## src/rtl/snes_usb_pkg.sv

```systemverilog
// Shared types and constants for the SNES B-bus to FT245 USB FIFO bridge.
package snes_usb_pkg;

  localparam int unsigned DATA_W = 8;
  localparam int unsigned CNT_W  = 4;

  localparam logic [DATA_W-1:0] ADDR_STAT = 8'hFE;
  localparam logic [DATA_W-1:0] ADDR_DATA = 8'hFF;

  localparam int unsigned STAT_RXV = 7;
  localparam int unsigned STAT_TXR = 6;
  localparam int unsigned STAT_ONE = 5;
  localparam int unsigned STAT_OVR = 4;

  typedef enum logic [2:0] {
    ST_IDLE,
    ST_RD_STROBE,
    ST_RD_RECOVER,
    ST_WR_SETUP,
    ST_WR_STROBE,
    ST_WR_RECOVER
  } state_e;

  // Status byte presented on a $21FE read.
  function automatic logic [DATA_W-1:0] status_byte(input logic rxv, input logic txr,
                                                    input logic ovr);
    logic [DATA_W-1:0] s;
    s           = '0;
    s[STAT_RXV] = rxv;
    s[STAT_TXR] = txr;
    s[STAT_ONE] = 1'b1;
    s[STAT_OVR] = ovr;
    return s;
  endfunction

endpackage

```

## src/rtl/snes_usb_fifo_ctrl_sync.sv

```systemverilog
// Two-flop synchroniser producing a clean level plus registered rise/fall pulses.
module snes_edge_sync #(
  parameter logic RST_VAL = 1'b1
) (
  input  logic clk,
  input  logic rst_n,
  input  logic async_i,
  output logic level_o,
  output logic rise_o,
  output logic fall_o
);

  logic meta_q, sync_q, rise_q, fall_q;

  // Edges are taken between the two flops so they line up with the new level.
  always_ff @(posedge clk or negedge rst_n) begin
    if (!rst_n) begin
      meta_q <= RST_VAL;
      sync_q <= RST_VAL;
      rise_q <= 1'b0;
      fall_q <= 1'b0;
    end else begin
      meta_q <= async_i;
      sync_q <= meta_q;
      rise_q <= meta_q & ~sync_q;
      fall_q <= ~meta_q & sync_q;
    end
  end

  assign level_o = sync_q;
  assign rise_o  = rise_q;
  assign fall_o  = fall_q;

endmodule

```

## src/rtl/snes_usb_fifo_ctrl.sv

```systemverilog
// SNES $21FE/$21FF port to FT245 USB FIFO sequencer with prefetch/transmit buffers.
// Optional sticky overrun status bit: define SNES_USB_OVERRUN_FLAG_EN.
module snes_usb_fifo_ctrl
  import snes_usb_pkg::*;
#(
  parameter int unsigned RD_PULSE = 3,
  parameter int unsigned WR_PULSE = 3,
  parameter int unsigned RECOVER  = 3,
  parameter int unsigned SETUP    = 1
) (
  input  logic       clk,
  input  logic       rst_n,
  input  logic [7:0] addr,
  input  logic       PARD_n,
  input  logic       PAWR_n,
  input  logic [7:0] snes_d_in,
  output logic [7:0] snes_d_out,
  output logic       snes_d_oe,
  input  logic       usb_active,
  input  logic       USB_RXFn,
  input  logic       USB_TXEn,
  output logic       USB_RDn,
  output logic       USB_WRn,
  input  logic [7:0] usb_d_in,
  output logic [7:0] usb_d_out,
  output logic       usb_d_oe
);

  logic pard_lvl, pard_rise, pard_fall;
  logic pawr_lvl, pawr_rise, pawr_fall;
  logic rxfn_s, rxf_rise, rxf_fall;
  logic txen_s, txe_rise, txe_fall;

  snes_edge_sync #(.RST_VAL(1'b1)) u_sync_pard (
    .clk(clk), .rst_n(rst_n), .async_i(PARD_n),
    .level_o(pard_lvl), .rise_o(pard_rise), .fall_o(pard_fall)
  );
  snes_edge_sync #(.RST_VAL(1'b1)) u_sync_pawr (
    .clk(clk), .rst_n(rst_n), .async_i(PAWR_n),
    .level_o(pawr_lvl), .rise_o(pawr_rise), .fall_o(pawr_fall)
  );
  snes_edge_sync #(.RST_VAL(1'b1)) u_sync_rxf (
    .clk(clk), .rst_n(rst_n), .async_i(USB_RXFn),
    .level_o(rxfn_s), .rise_o(rxf_rise), .fall_o(rxf_fall)
  );
  snes_edge_sync #(.RST_VAL(1'b1)) u_sync_txe (
    .clk(clk), .rst_n(rst_n), .async_i(USB_TXEn),
    .level_o(txen_s), .rise_o(txe_rise), .fall_o(txe_fall)
  );

  logic unused_sync;
  assign unused_sync = ^{pard_lvl, pawr_lvl, pawr_fall, rxf_rise, rxf_fall, txe_rise, txe_fall};

  state_e            state_q, state_d;
  logic [CNT_W-1:0]  cnt_q, cnt_d;
  logic              rdn_q, rdn_d;
  logic              wrn_q, wrn_d;
  logic              d_oe_q, d_oe_d;
  logic [DATA_W-1:0] d_out_q, d_out_d;

  logic [DATA_W-1:0] rx_buf_q, tx_buf_q, snes_d_out_q;
  logic              rx_valid_q, tx_pending_q, rd_active_q, rd_hit_q;

  logic              rx_load_c, tx_done_c, launch_c, go_wr_c, go_rd_c;
  logic              wr_hit_c, ovr;
  logic [DATA_W-1:0] status_c;

  assign wr_hit_c = pawr_rise & (addr == ADDR_DATA);
  assign status_c = status_byte(rx_valid_q, ~tx_pending_q, ovr);

  // FSM state register and registered FIFO pin drivers.
  always_ff @(posedge clk or negedge rst_n) begin
    if (!rst_n) begin
      state_q <= ST_IDLE;
      cnt_q   <= '0;
      rdn_q   <= 1'b1;
      wrn_q   <= 1'b1;
      d_oe_q  <= 1'b0;
      d_out_q <= '0;
    end else begin
      state_q <= state_d;
      cnt_q   <= cnt_d;
      rdn_q   <= rdn_d;
      wrn_q   <= wrn_d;
      d_oe_q  <= d_oe_d;
      d_out_q <= d_out_d;
    end
  end

  // Next-state logic; the last recovery cycle arbitrates like IDLE to hit minimum periods.
  always_comb begin
    state_d   = state_q;
    cnt_d     = cnt_q;
    rdn_d     = 1'b1;
    wrn_d     = 1'b1;
    d_oe_d    = 1'b0;
    d_out_d   = d_out_q;
    rx_load_c = 1'b0;
    tx_done_c = 1'b0;
    launch_c  = 1'b0;
    go_wr_c   = usb_active & tx_pending_q & ~txen_s;
    go_rd_c   = usb_active & ~rx_valid_q & ~rxfn_s & ~rd_active_q;

    case (state_q)
      ST_IDLE: launch_c = 1'b1;
      ST_RD_STROBE: begin
        rdn_d = 1'b0;
        if (cnt_q == '0) begin
          rdn_d     = 1'b1;
          rx_load_c = 1'b1;
          state_d   = ST_RD_RECOVER;
          cnt_d     = CNT_W'(RECOVER - 1);
        end else begin
          cnt_d = cnt_q - CNT_W'(1);
        end
      end
      ST_WR_SETUP: begin
        d_oe_d = 1'b1;
        if (cnt_q == '0) begin
          wrn_d   = 1'b0;
          state_d = ST_WR_STROBE;
          cnt_d   = CNT_W'(WR_PULSE - 1);
        end else begin
          cnt_d = cnt_q - CNT_W'(1);
        end
      end
      ST_WR_STROBE: begin
        d_oe_d = 1'b1;
        wrn_d  = 1'b0;
        if (cnt_q == '0) begin
          wrn_d     = 1'b1;
          tx_done_c = 1'b1;
          state_d   = ST_WR_RECOVER;
          cnt_d     = CNT_W'(RECOVER - 1);
        end else begin
          cnt_d = cnt_q - CNT_W'(1);
        end
      end
      ST_RD_RECOVER, ST_WR_RECOVER: begin
        if (cnt_q == '0) begin
          state_d  = ST_IDLE;
          launch_c = 1'b1;
        end else begin
          cnt_d = cnt_q - CNT_W'(1);
        end
      end
      default: state_d = ST_IDLE;
    endcase

    if (launch_c) begin
      if (go_wr_c) begin
        state_d = ST_WR_SETUP;
        cnt_d   = CNT_W'(SETUP - 1);
        d_oe_d  = 1'b1;
        d_out_d = tx_buf_q;
      end else if (go_rd_c) begin
        state_d = ST_RD_STROBE;
        cnt_d   = CNT_W'(RD_PULSE - 1);
        rdn_d   = 1'b0;
      end
    end
  end

  // Buffers, flags and SNES read data; a new SNES write beats the transmit-done clear.
  always_ff @(posedge clk or negedge rst_n) begin
    if (!rst_n) begin
      rx_buf_q     <= '0;
      tx_buf_q     <= '0;
      snes_d_out_q <= '0;
      rx_valid_q   <= 1'b0;
      tx_pending_q <= 1'b0;
      rd_active_q  <= 1'b0;
      rd_hit_q     <= 1'b0;
    end else if (!usb_active) begin
      rx_valid_q   <= 1'b0;
      tx_pending_q <= 1'b0;
      rd_active_q  <= 1'b0;
      rd_hit_q     <= 1'b0;
    end else begin
      if (rx_load_c) begin
        rx_buf_q   <= usb_d_in;
        rx_valid_q <= 1'b1;
      end else if (pard_rise && rd_hit_q) begin
        rx_valid_q <= 1'b0;
      end

      if (pard_fall && (addr == ADDR_DATA)) begin
        rd_active_q  <= 1'b1;
        rd_hit_q     <= rx_valid_q;
        snes_d_out_q <= rx_valid_q ? rx_buf_q : '0;
      end else if (pard_fall && (addr == ADDR_STAT)) begin
        snes_d_out_q <= status_c;
      end else if (pard_rise) begin
        rd_active_q <= 1'b0;
        rd_hit_q    <= 1'b0;
      end

      if (wr_hit_c) begin
        tx_buf_q     <= snes_d_in;
        tx_pending_q <= 1'b1;
      end else if (tx_done_c) begin
        tx_pending_q <= 1'b0;
      end
    end
  end

`ifdef SNES_USB_OVERRUN_FLAG_EN
  logic ovr_q, stat_rd_q, overrun_c;
  assign overrun_c = wr_hit_c & tx_pending_q & usb_active;

  // Sticky overrun, cleared when a status read ends unless a new overrun lands then.
  always_ff @(posedge clk or negedge rst_n) begin
    if (!rst_n) begin
      ovr_q     <= 1'b0;
      stat_rd_q <= 1'b0;
    end else begin
      if (pard_fall) begin
        stat_rd_q <= usb_active & (addr == ADDR_STAT);
      end else if (pard_rise) begin
        stat_rd_q <= 1'b0;
      end
      if (overrun_c) begin
        ovr_q <= 1'b1;
      end else if (pard_rise && stat_rd_q) begin
        ovr_q <= 1'b0;
      end
    end
  end
  assign ovr = ovr_q;
`else
  assign ovr = 1'b0;
`endif

  assign snes_d_oe  = ~PARD_n & ((addr == ADDR_STAT) | (addr == ADDR_DATA)) & usb_active;
  assign snes_d_out = snes_d_out_q;
  assign USB_RDn    = rdn_q;
  assign USB_WRn    = wrn_q;
  assign usb_d_oe   = d_oe_q;
  assign usb_d_out  = d_out_q;

endmodule
```

## config.mk

```make
export PLATFORM = asap7
export DESIGN_NAME = snes_usb_fifo_ctrl
export DESIGN_NICKNAME = d
export VERILOG_FILES = /design/src/rtl/snes_usb_pkg.sv /design/src/rtl/snes_usb_fifo_ctrl_sync.sv /design/src/rtl/snes_usb_fifo_ctrl.sv
export SDC_FILE = /design/constraint.sdc
export NUM_CORES = 1
export LEC_CHECK = 0
export BUFFER_PORTS_ARGS = -buffer_cell BUFx2_ASAP7_75t_R
export CAP_MARGIN = 20
export CORE_MARGIN = 1.5
export CORE_UTILIZATION = 34
export CORNER = TC
export CTS_CLUSTER_DIAMETER = 15
export CTS_CLUSTER_SIZE = 28
export DETAILED_ROUTE_END_ITERATION = 6
export GPL_TIMING_DRIVEN = 1
export HOLD_SLACK_MARGIN = 3.0
export PLACE_DENSITY = 0.61
export SLEW_MARGIN = 10
export SYNTH_ARGS = -nofsm -noshare
export SYNTH_HDL_FRONTEND = slang
export SYNTH_HIERARCHICAL = 1
export SYNTH_MINIMUM_KEEP_SIZE = 0
export SYNTH_SLANG_ARGS = --single-unit
```

## constraint.sdc

```tcl
# times in ps, capacitances in fF
create_clock -name clk -period 310 [get_ports clk]
set_input_delay 0 -clock clk [delete_from_list [all_inputs] [get_ports clk]]
set_output_delay 0 -clock clk [all_outputs]
set_load 1 [all_outputs]
```

Word-level counts from Yosys, hierarchy flattened
Cells that the tools add are included.

word-level totals
  register bits after elaboration = 57
  output and inout bits = 20
  logic and storage cells = 113
  input port bits = 31

cells by class
  muxes and demuxes = 42
  reduce and logical (&&, ||, !) cells = 14
  equality and inequality tests = 11
  add/sub/neg operators = 1
  bitwise gates (word level) = 21

operators by type and width
  operator                                                               number
  8-bit two-way mux                                                      3
  1-bit two-way mux                                                      23
  3-bit two-way mux                                                      7
  4-bit two-way mux                                                      5
  8-bit equality test, second input constant                             2
  3-bit one-hot mux with 5 select lines                                  1
  1-bit bitwise AND                                                      11
  2-bit AND reduction                                                    5
  3-bit by 1-bit != test with 1-bit output, second input constant        3
  1-bit inverter                                                         9
  4-bit one-hot mux with 2 select lines                                  1
  3-bit by 2-bit equality test with 1-bit output, second input constant  2
  3-bit equality test, second input constant                             2
  4-bit zero test                                                        1
  1-bit one-hot mux with 2 select lines                                  2
  2-bit OR reduction                                                     2
  4-bit by 1-bit subtractor with 4-bit output, second input constant     1
  3-bit by 1-bit equality test with 1-bit output, second input constant  1
  1-bit logical AND                                                      3
  3-bit zero test                                                        1
  3-bit != test, second input constant                                   1
  3-bit OR reduction                                                     1
  2-bit nonzero test                                                     1
  1-bit OR                                                               1

Depth between registers and ports, before layout
Gate-level depths: netlist of run 1.

  depth after elaboration = 7
  gate-level depth with buffers = 7
  depth with buffers taken out = 6

By module
Netlist of run 1, hierarchy kept.

by module, submodules not included
  module              seq. area each (µm²)  times used  area each (µm²)  cells each
  snes_usb_fifo_ctrl  17.438                1           33.184           223
  snes_edge_sync      1.516                 4           2.114            11

Worst setup path after synthesis of run 1
No wires, ideal clock.

  path type = register -> register
  from = register cnt_q[0]
  to = register d_out_q[0], in the netlist usb_d_out[0]
  clock period less this slack = 274.3 ps
  data arrival time = 255.6 ps
  library setup time = 18.8 ps
  path slack = 35.7 ps
  buffers on the path = 2
  stages on the path, launching flop included = 7
  required time = 291.2 ps
  path through = DFFASRHQNx1 > AND4x2 > AND4x1 > OA21x2 > BUFx6f > BUFx6f > OA21x2

between the ends
  longest elaborated chain between the ends = 4

RTL lines
  element                                RTL line                   source
  from (decl)                            snes_usb_fifo_ctrl.sv:55   logic [CNT_W-1:0] cnt_q, cnt_d;
  from (signal assigned)                 snes_usb_fifo_ctrl.sv:82   cnt_q <= cnt_d;
  4-bit zero test                        snes_usb_fifo_ctrl.sv:140  if (cnt_q == '0) begin
  1-bit two-way mux                      snes_usb_fifo_ctrl.sv:140
  1-bit one-hot mux with 2 select lines  snes_usb_fifo_ctrl.sv:104  case (state_q)
  2-bit AND reduction (no source line)   -
  to (signal assigned)                   snes_usb_fifo_ctrl.sv:86   d_out_q <= d_out_d;
  to (decl)                              snes_usb_fifo_ctrl.sv:59   logic [DATA_W-1:0] d_out_q, d_out_d;

Every way passes these cells.
A chain may end at the register's enable or synchronous reset.

Worst setup path in the final report of run 1
  from = register state_q[0]
  to = register rx_buf_q[4]

between the ends
  longest elaborated chain between the ends = 3

RTL lines
  element                                         RTL line                   source
  from (decl)                                     snes_usb_fifo_ctrl.sv:54   state_e state_q, state_d;
  from (signal assigned)                          snes_usb_fifo_ctrl.sv:81   state_q <= state_d;
  3-bit by 1-bit equality test with 1-bit output  snes_usb_fifo_ctrl.sv:104
  1-bit two-way mux                               snes_usb_fifo_ctrl.sv:104
  2-bit AND reduction (no source line)            -
  to (signal assigned)                            snes_usb_fifo_ctrl.sv:181  rx_buf_q <= usb_d_in;
  to (decl)                                       snes_usb_fifo_ctrl.sv:61   logic [DATA_W-1:0] rx_buf_q, tx_buf_q, snes_d_out_q;

Every way passes these cells.

==> results of run 1 <==
[state kept, by name, summed over array words and instances, names as in the netlist, 3 cells and up]
name        count
rx_buf_q        8
snes_d_out      8
tx_buf_q        8
usb_d_out       8
cnt_q           4
state_q         3
[power by group through the flow]
stage	Combinational (µW)	Sequential [µW]	Clock, µW
after floorplan	164	256	0
after CTS	213	263	156
after global routing	226	266	164
after global placement	184	268	0
final	214	263	154
after detailed placement	184	268	0
[layout by cell type (no fill, tap or decap), drive strengths merged]
cell	instances
AND2	6
AND3	12
AND4	9
AND5	2
AO21	22
AO22	2
AO221	1
AO32	1
AO33	1
AOI21	4
AOI211	1
AOI22	1
BUF	145
DFFASRHQN	57
INV	50
NAND2	14
NOR2	15
OA21	18
OA211	4
OAI21	2
OAI22	5
OR2	3
OR3	4
OR4	1
TIEHI	57
[critical path, delay by kind of cell (launching register included)]
family                 cells  cell delay (ps)
AOI/OAI and AO/OA          1               26
buffers and inverters      3               93
DFF                        1               88
and+or+nand+nor            3               79
[path summary, 6_finish.rpt]
path,startpoint,to,cells past startpoint
min in group asynchronous,rst_n,tx_buf_q[4]$_DFFE_PN0P_,5
worst max-delay path,state_q[0]$_DFF_PN0_,rx_buf_q[4]$_DFFE_PN0P_,7
worst min-delay path,usb_d_in[5],rx_buf_q[5]$_DFFE_PN0P_,6
worst min register to register,u_sync_txe/meta_q$_DFF_PN1_,u_sync_txe/level_o$_DFF_PN1_,1
max in group asynchronous,rst_n,u_sync_pard/level_o$_DFF_PN1_,5
worst max register to register,state_q[0]$_DFF_PN0_,rx_buf_q[4]$_DFFE_PN0P_,7
[layout make-up]
| type | instances | area [µm²] | area share |
|---|---|---|---|
| clock buffers | 14 | 1.49 | 0.0281 |
| tie cells | 57 | 2.49 | 0.0470 |
| well taps | 78 | 2.27 | 0.0429 |
| flip-flops and latches | 57 | 21.6 | 0.408 |
| inverters | 50 | 2.49 | 0.0470 |
| repair buffers | 131 | 9.62 | 0.182 |
| multi-input cells | 128 | 13.0 | 0.246 |
[through the flow]
stage / area [µm²] / power (µW) / hold WS (ps) / util
2_1_floorplan: 41.0 / 420 / -26.7 / -
3_3_place_gp: 46.0 / 452 / 5.42 / 0.411
3_5_place_dp: 46.0 / 453 / 5.50 / 0.411
6_report: 53.0 / 631 / 5.38 / 0.473
5_1_grt: 53.0 / 656 / 3.51 / 0.473
4_1_cts: 53.0 / 632 / 3.04 / 0.473
[layer usage]
metal	track usage	vias to the layer above	part of all wire	routed length, µm
M2	0.105	1549	0.35	262
M3	0.107	130	0.50	377
M4	0.0198	46	0.086	64
M1	-	1121	-	-
M7	0	-	0	0
M6	0	0	0	0
M5	0.0284	0	0.057	43
==> reports/results.ini, run 1 <==
[floorplanning]
rows = 39
die_y_um = 13.7
initial_core_util = 0.346
die_area_um2 = 187
die_x_um = 13.7
num_io_pins = 51
coreArea_um2 = 112

[grt]
track_usage = 0.0529
grt_pass1_vias = 2721
grt-ovfl-total = 0
grt_max_degree = 25
grt_pass1_wl_um = 1240

[placement]
routabilityCongestion = 0.545
dp_slack_ps = 30.4
dp_hpwl_um = 487
dp.cells = 425
portBuffers = 50

[route]
routedWlPerCell_um = 1.45
viasPerCell = 5.53
drc_errors = 0
ant_nets = 0
drt_first_iter_violations = 109
via_count = 2846
drt-total-wl_um = 748
dr.pass1.iters = 3

[logic_synthesis]
syn_inst = 251
netlist_area_um2 = 38.7
ys_warn_count = 36
syn_avg_cell_area_um2 = 0.154

[power]
ir_drop_mv = 4.03
seqPwrFrac = 0.417
switching_share = 0.322
p_clk_frac = 0.243
combPwrFrac = 0.339
p_leak_uw = 0.0393
p_switching_uw = 203
internal_power_uw = 427
p_per_area_nw_per_um2 = 11900

[run]
drv_cap = 0

[sta]
hold_viol = 0
period_needed_ps = 296
setup_violations = 0
fin_skew_ps = 3.66
period_share = 0.954
worstMarginPinSlew_ps = 115
slew_headroom = 0.640
max_freq_mhz = 3380
final_max_slew_viol_count = 0
setup_tns_ps = 0
rsz0062_at_grt = no
setup_ws_ps = 14.2

[cts]
cts_tree = built
ctsResizeCount = 0
hold_buffers = 76
cts_max_level = 3
clockBufferDepth = 2
clkTransAtPathRegs_ps = 18
cts-buffers-inserted = 9
root_buffer = BUFx4
clk_latency_ps = 60
cts_setup_buffers = 0
clock-sinks = 57

[final_layout]
syn_to_final_growth_pct = 36.9
instances_no_fill = 515
layout.nets = 465
fillers = 586
n_antenna_cell = 0
drive_gt1_frac = 0.432

[worst_hold_path]
hp-class = input port to register

[critical_path]
critPathRequiredTime_ps = 365
worstPathMaxFanout = 17
cp_data_arrival_time_ps = 351
end_kind = register
slowest_delay_ps = 88
worst_path_max_delay_cell = DFFASRHQNx1
rrSetupSlack_ps = 14
critPathKind = register to register
timing.critical_path.mode_cell = AND3x1
start_kind = register
crit_chain = INVx1, AND3x1, AND3x1, BUFx3, NOR2x1, AO21x2, BUFx2

[run_status]
status = finished clean

Power figures use the tool's default switching activity.
==> inputs of run 2 (changes only) <==
ABC_AREA = 1   (was default)
==> reports/results.ini, run 2 <==
[logic_synthesis]
ys_warn_count = 36  ; unchanged
syn_avg_cell_area_um2 = 0.144  ; -6.9%
syn_inst = 302  ; +20%
netlist_area_um2 = 43.4  ; +12%

[cts]
cts-buffers-inserted = 9  ; unchanged
cts_setup_buffers = 0  ; unchanged
cts_max_level = 3  ; unchanged
ctsResizeCount = 0  ; unchanged
clk_latency_ps = 61  ; about the same
cts_tree = built
root_buffer = BUFx4
clockBufferDepth = 2  ; unchanged
clock-sinks = 57  ; unchanged
hold_buffers = 79  ; +3.9%
clkTransAtPathRegs_ps = 20  ; +2 ps

[grt]
grt_pass1_vias = 3020  ; +11%
grt-ovfl-total = 0  ; unchanged
use_m4 = 0.0209  ; +0.00108
use_m3 = 0.101  ; -0.00585
grt_max_degree = 25  ; unchanged
grt_pass1_wl_um = 1380  ; +11%
grt.busiest_layer = M2
grt_use_m2 = 0.106  ; +0.000846
track_usage = 0.0510  ; -0.00191

[sta]
max_freq_mhz = 3500  ; +3.4%
setup_tns_ps = 0  ; unchanged
fin_skew_ps = 3.73  ; +0.0662 ps
rsz0062_at_grt = no
period_needed_ps = 286  ; -9.74 ps
worstMarginPinSlew_ps = 120  ; +5.39 ps
period_share = 0.923  ; -0.0314
hold_viol = 0  ; unchanged
slew_headroom = 0.624  ; -0.0168
setup_violations = 0  ; unchanged
final_max_slew_viol_count = 0  ; unchanged
holdWs_ps = 2.27  ; -3.11 ps

[final_layout]
n_antenna_cell = 0  ; unchanged
layout.nets = 523  ; +12%
finalCoreUtilization = 0.473  ; about the same
syn_to_final_growth_pct = 35.7
drive_gt1_frac = 0.382  ; -0.0502
layout_common_cells = 137 x BUFx2, 58 x INVx1, 57 x DFFASRHQNx1, 57 x TIEHIx1, 49 x OAI21x1
layout_commonest_cell = BUFx2

[floorplanning]
die_area_um2 = 204  ; +9.3%
num_io_pins = 51  ; unchanged
die_x_um = 14.3  ; +4.6%
coreArea_um2 = 124  ; +11%
rows = 41  ; +5.1%
initial_core_util = 0.349  ; +0.00329
die_y_um = 14.3  ; +4.6%

[critical_path]
worstPathMaxFanout = 17  ; unchanged
critPathKind = register to register
worstRegToRegCells = 7  ; unchanged
critPathRequiredTime_ps = 354  ; -11 ps
end_kind = register
critPathLaunch = state_q[0]$_DFF_PN0_
cp_data_arrival_time_ps = 330  ; -21 ps
r2r-start = state_q[0]$_DFF_PN0_
start_kind = register
rrSetupSlack_ps = 24  ; +10 ps
rr_endpoint = rx_buf_q[5]$_DFFE_PN0P_

[route]
drt_first_iter_violations = 40  ; -63%
via_count = 3048  ; +7.1%
dr.pass1.iters = 3  ; unchanged
drt-total-wl_um = 802  ; +7.2%
ant_nets = 0  ; unchanged
drc_errors = 0  ; unchanged
routedWlPerCell_um = 1.39  ; -4.6%
viasPerCell = 5.26  ; -4.7%

[placement]
routabilityCongestion = 0.507  ; -7.1%
dp_hpwl_um = 567  ; +16%
portBuffers = 50  ; unchanged

[power]
p_leak_uw = 0.0420  ; +7.1%
p_per_area_nw_per_um2 = 11600  ; -2.9%
ir_drop_mv = 6.16  ; +53%

[run]
drv_cap = 0  ; unchanged

[run_status]
status = finished clean

[worst_hold_path]
hp-class = input port to asynchronous set/reset pin

-- run 2: worst max-delay path by stage --
stage / endpoint / slack, ps / cells after the start
2_1_floorplan: usb_d_out[0]$_DFFE_PN0P_ / 54 / 8
3_3_place_gp: usb_d_out[3]$_DFFE_PN0P_ / 45 / 7
3_5_place_dp: usb_d_out[3]$_DFFE_PN0P_ / 40 / 7
4_1_cts: rx_buf_q[5]$_DFFE_PN0P_ / 25 / 7
5_1_grt: rx_buf_q[4]$_DFFE_PN0P_ / 14 / 7
6_report: rx_buf_q[5]$_DFFE_PN0P_ / 24 / 7
-- run 2: per-stage QoR --
step                worst slack, ps  power (µW)  std cells  instance area [µm²]
finish                         23.9         680        579                 58.8
global route                   13.9         711        579                 58.8
CTS                            25.0         683        575                 58.6
detailed placement             39.6         485        480                 51.1
global placement               45.0         482        480                 51.1
floorplan                      54.2         454        354                 45.7
-- run 2: report_power, final --
group / switching, µW / internal (µW) / total [µW]
Clock: 78.1 / 92.8 / 171
Sequential: 31.4 / 201 / 232
Combinational: 157 / 120 / 277
Total: 267 / 413 / 680
-- run 2: area by class of cell --
class                           count  area, µm²
Fill cell                         652       65.5
Sequential cell                    57       21.6
Multi-Input combinational cell    159       16.9
Timing Repair Buffer              138       10.2
Inverter                           70       3.53
Tie cell                           57       2.49
Tap cell                           82       2.39
Clock buffer                       15       1.62
Clock inverter                      1     0.0875
-- run 2: critical path, cell delays in order (launching register included) --
cell         delay, ps
DFFASRHQNx1         92
INVx4               17
NAND2x1             18
NOR2x1              19
AND2x4              26
NAND2x2             38
OA21x2              36
BUFx2               17
-- run 2: metal layers --
| metal | routed length [µm] | share of wire |
|---|---|---|
| M2 | 302 | 0.38 |
| M3 | 400 | 0.50 |
| M4 | 66 | 0.082 |
| M5 | 32 | 0.040 |
| M6 | 0 | 0 |
| M7 | 0 | 0 |
==> inputs of run 3 (changes only) <==
CORE_ASPECT_RATIO = 2   (was default)
==> reports/results.ini, run 3 (synthesis gave the netlist of run 2 again) <==
[power]
p_per_area_nw_per_um2 = 11900  ; +2.6%
p_clk_frac = 0.284  ; +0.033
switching_share = 0.383  ; -0.00927
p_switching_uw = 273  ; +2.2%
ir_drop_mv = 3.41  ; -45%
seqPwrFrac = 0.326  ; -0.016
internal_power_uw = 439  ; +6.2%
combPwrFrac = 0.390  ; -0.017
p_leak_uw = 0.0426  ; +1.3%

[sta]
rsz0062_at_grt = no
holdWs_ps = 4.54  ; +2.27 ps
period_needed_ps = 289  ; +3.40 ps
hold_viol = 0  ; unchanged
worstMarginPinSlew_ps = 125  ; +4.50 ps
setup_violations = 0  ; unchanged
period_share = 0.934  ; +0.0110
final_max_slew_viol_count = 0  ; unchanged
slew_headroom = 0.609  ; -0.0141
setup_tns_ps = 0  ; unchanged
max_freq_mhz = 3450  ; -1.2%
fin_skew_ps = 3.54  ; -0.187 ps

[critical_path]
cp.depth = 7  ; unchanged
critPathKind = register to register
critPathLaunch = state_q[0]$_DFF_PN0_
path_buf_inv = 2  ; unchanged
cp_data_arrival_time_ps = 334  ; +4 ps
critPathRequiredTime_ps = 355  ; about the same
crit_chain = INVx4, NAND2x1, NOR2x1, AND2x4, NAND2x2, OA21x2, BUFx2
start_kind = register
end_kind = register
endpoint = rx_buf_q[2]$_DFFE_PN0P_
rrSetupSlack_ps = 21  ; -3 ps
worst_path_max_delay_cell = DFFASRHQNx1
rr_endpoint = rx_buf_q[2]$_DFFE_PN0P_
slowest_delay_ps = 93  ; about the same
critPathTopFamily = simple AND/OR/NAND/NOR gates
worstRegToRegCells = 7  ; unchanged
r2r-start = state_q[0]$_DFF_PN0_
worstPathMaxFanout = 17  ; unchanged

[worst_hold_path]
hp-class = input port to register

[floorplanning]
coreArea_um2 = 124  ; about the same
initial_core_util = 0.349  ; about the same
rows = 58  ; +41%
die_x_um = 11.0  ; -23%
die_y_um = 19.0  ; +33%
num_io_pins = 51  ; unchanged
die_area_um2 = 208  ; +2.0%

[cts]
clk_latency_ps = 61  ; about the same
cts_tree = built
root_buffer = BUFx4
cts_max_level = 3  ; unchanged
clock-sinks = 57  ; unchanged
cts-buffers-inserted = 9  ; unchanged
clockBufferDepth = 2  ; unchanged
cts_setup_buffers = 0  ; unchanged
clkTransAtPathRegs_ps = 20  ; about the same

[final_layout]
layout.nets = 520  ; -0.57%
layout_common_cells = 129 x BUFx2, 58 x INVx1, 57 x DFFASRHQNx1, 57 x TIEHIx1, 49 x OAI21x1
layout_commonest_cell = BUFx2
syn_to_final_growth_pct = 38.3
drive_gt1_frac = 0.379  ; -0.00375
n_antenna_cell = 0  ; unchanged

[route]
via_count = 3013  ; -1.1%
viasPerCell = 4.94  ; -6.2%
drt-total-wl_um = 821  ; +2.4%
routedWlPerCell_um = 1.35  ; -2.8%
ant_nets = 0  ; unchanged
dr.pass1.iters = 3  ; unchanged
drc_errors = 0  ; unchanged
drt_first_iter_violations = 30  ; -25%

[grt]
grt_max_degree = 29  ; +16%
grt-ovfl-total = 0  ; unchanged
track_usage = 0.0519  ; +0.000869
grt_pass1_vias = 2989  ; -1.0%
grt_pass1_wl_um = 1410  ; +2.3%

[run]
drv_cap = 0  ; unchanged

[run_status]
status = finished clean

[placement]
dp_hpwl_um = 618  ; +9.0%
routabilityCongestion = 0.518  ; +2.2%
portBuffers = 50  ; unchanged

==> run 3: worst min path at each step <==
| stage | to | start | cells past startpoint |
|---|---|---|---|
| 3_3_place_gp | u_sync_rxf/meta_q$_DFF_PN1_ | USB_RXFn | 1 |
| 3_5_place_dp | u_sync_txe/meta_q$_DFF_PN1_ | USB_TXEn | 1 |
| 6_report | tx_buf_q[1]$_DFFE_PN0P_ | snes_d_in[1] | 6 |
| 4_1_cts | tx_buf_q[0]$_DFFE_PN0P_ | snes_d_in[0] | 6 |
| 2_1_floorplan | USB_RDn$_DFF_PN1_ | rst_n | 0 |
| 5_1_grt | u_sync_pawr/meta_q$_DFF_PN1_ | PAWR_n | 5 |
==> run 3: worst register-to-register path: cells and delay by family, from the launching register on <==
kind | cells | stage delay (ps)
AND/OR/NAND/NOR | 4 | 102
AO/OA/AOI/OAI | 1 | 42
buffers and inverters | 2 | 36
flip-flops | 1 | 93
==> run 3: repair_timing <==
action	4_1_cts	5_1_grt
resized for setup	0	0
hold endpoints to repair	73	0
hold buffers	79	0
==> run 3: per-stage QoR <==
step	area, µm²	power, µW	worst slack [ps]	utilization	cells
after floorplan	45.7	454	54.2	-	354
after global placement	52.2	483	45.2	0.420	515
after detailed placement	52.2	485	39.2	0.420	515
after CTS	60.0	716	24.2	0.483	610
after global routing	60.0	741	12.5	0.483	610
final	60.0	712	20.5	0.483	610
==> run 3: routing by layer <==
| layer | global-route usage | routed length [µm] |
|---|---|---|
| M6 | 0 | 0 |
| M5 | 0.0247 | 41 |
| M2 | 0.0879 | 262 |
| M7 | 0 | 0 |
| M4 | 0.0153 | 37 |
| M3 | 0.122 | 480 |
==> run 3: cell type report <==
class / instances / area (µm²)
clock inverter: 2 / 0.160
sequential: 57 / 21.6
timing repair buffer: 135 / 9.99
multi-input combinational: 159 / 16.9
tap: 116 / 3.38
clock buffer: 14 / 1.91
fill: 697 / 64.3
inverter: 70 / 3.53
tie: 57 / 2.49
==> run 3: power by group through the flow <==
stage | Sequential [µW] | Clock, µW | Combinational (µW)
6_report | 232 | 202 | 278
5_1_grt | 234 | 213 | 294
4_1_cts | 232 | 205 | 279
3_5_place_dp | 237 | 0 | 248
3_3_place_gp | 236 | 0 | 247
2_1_floorplan | 230 | 0 | 224
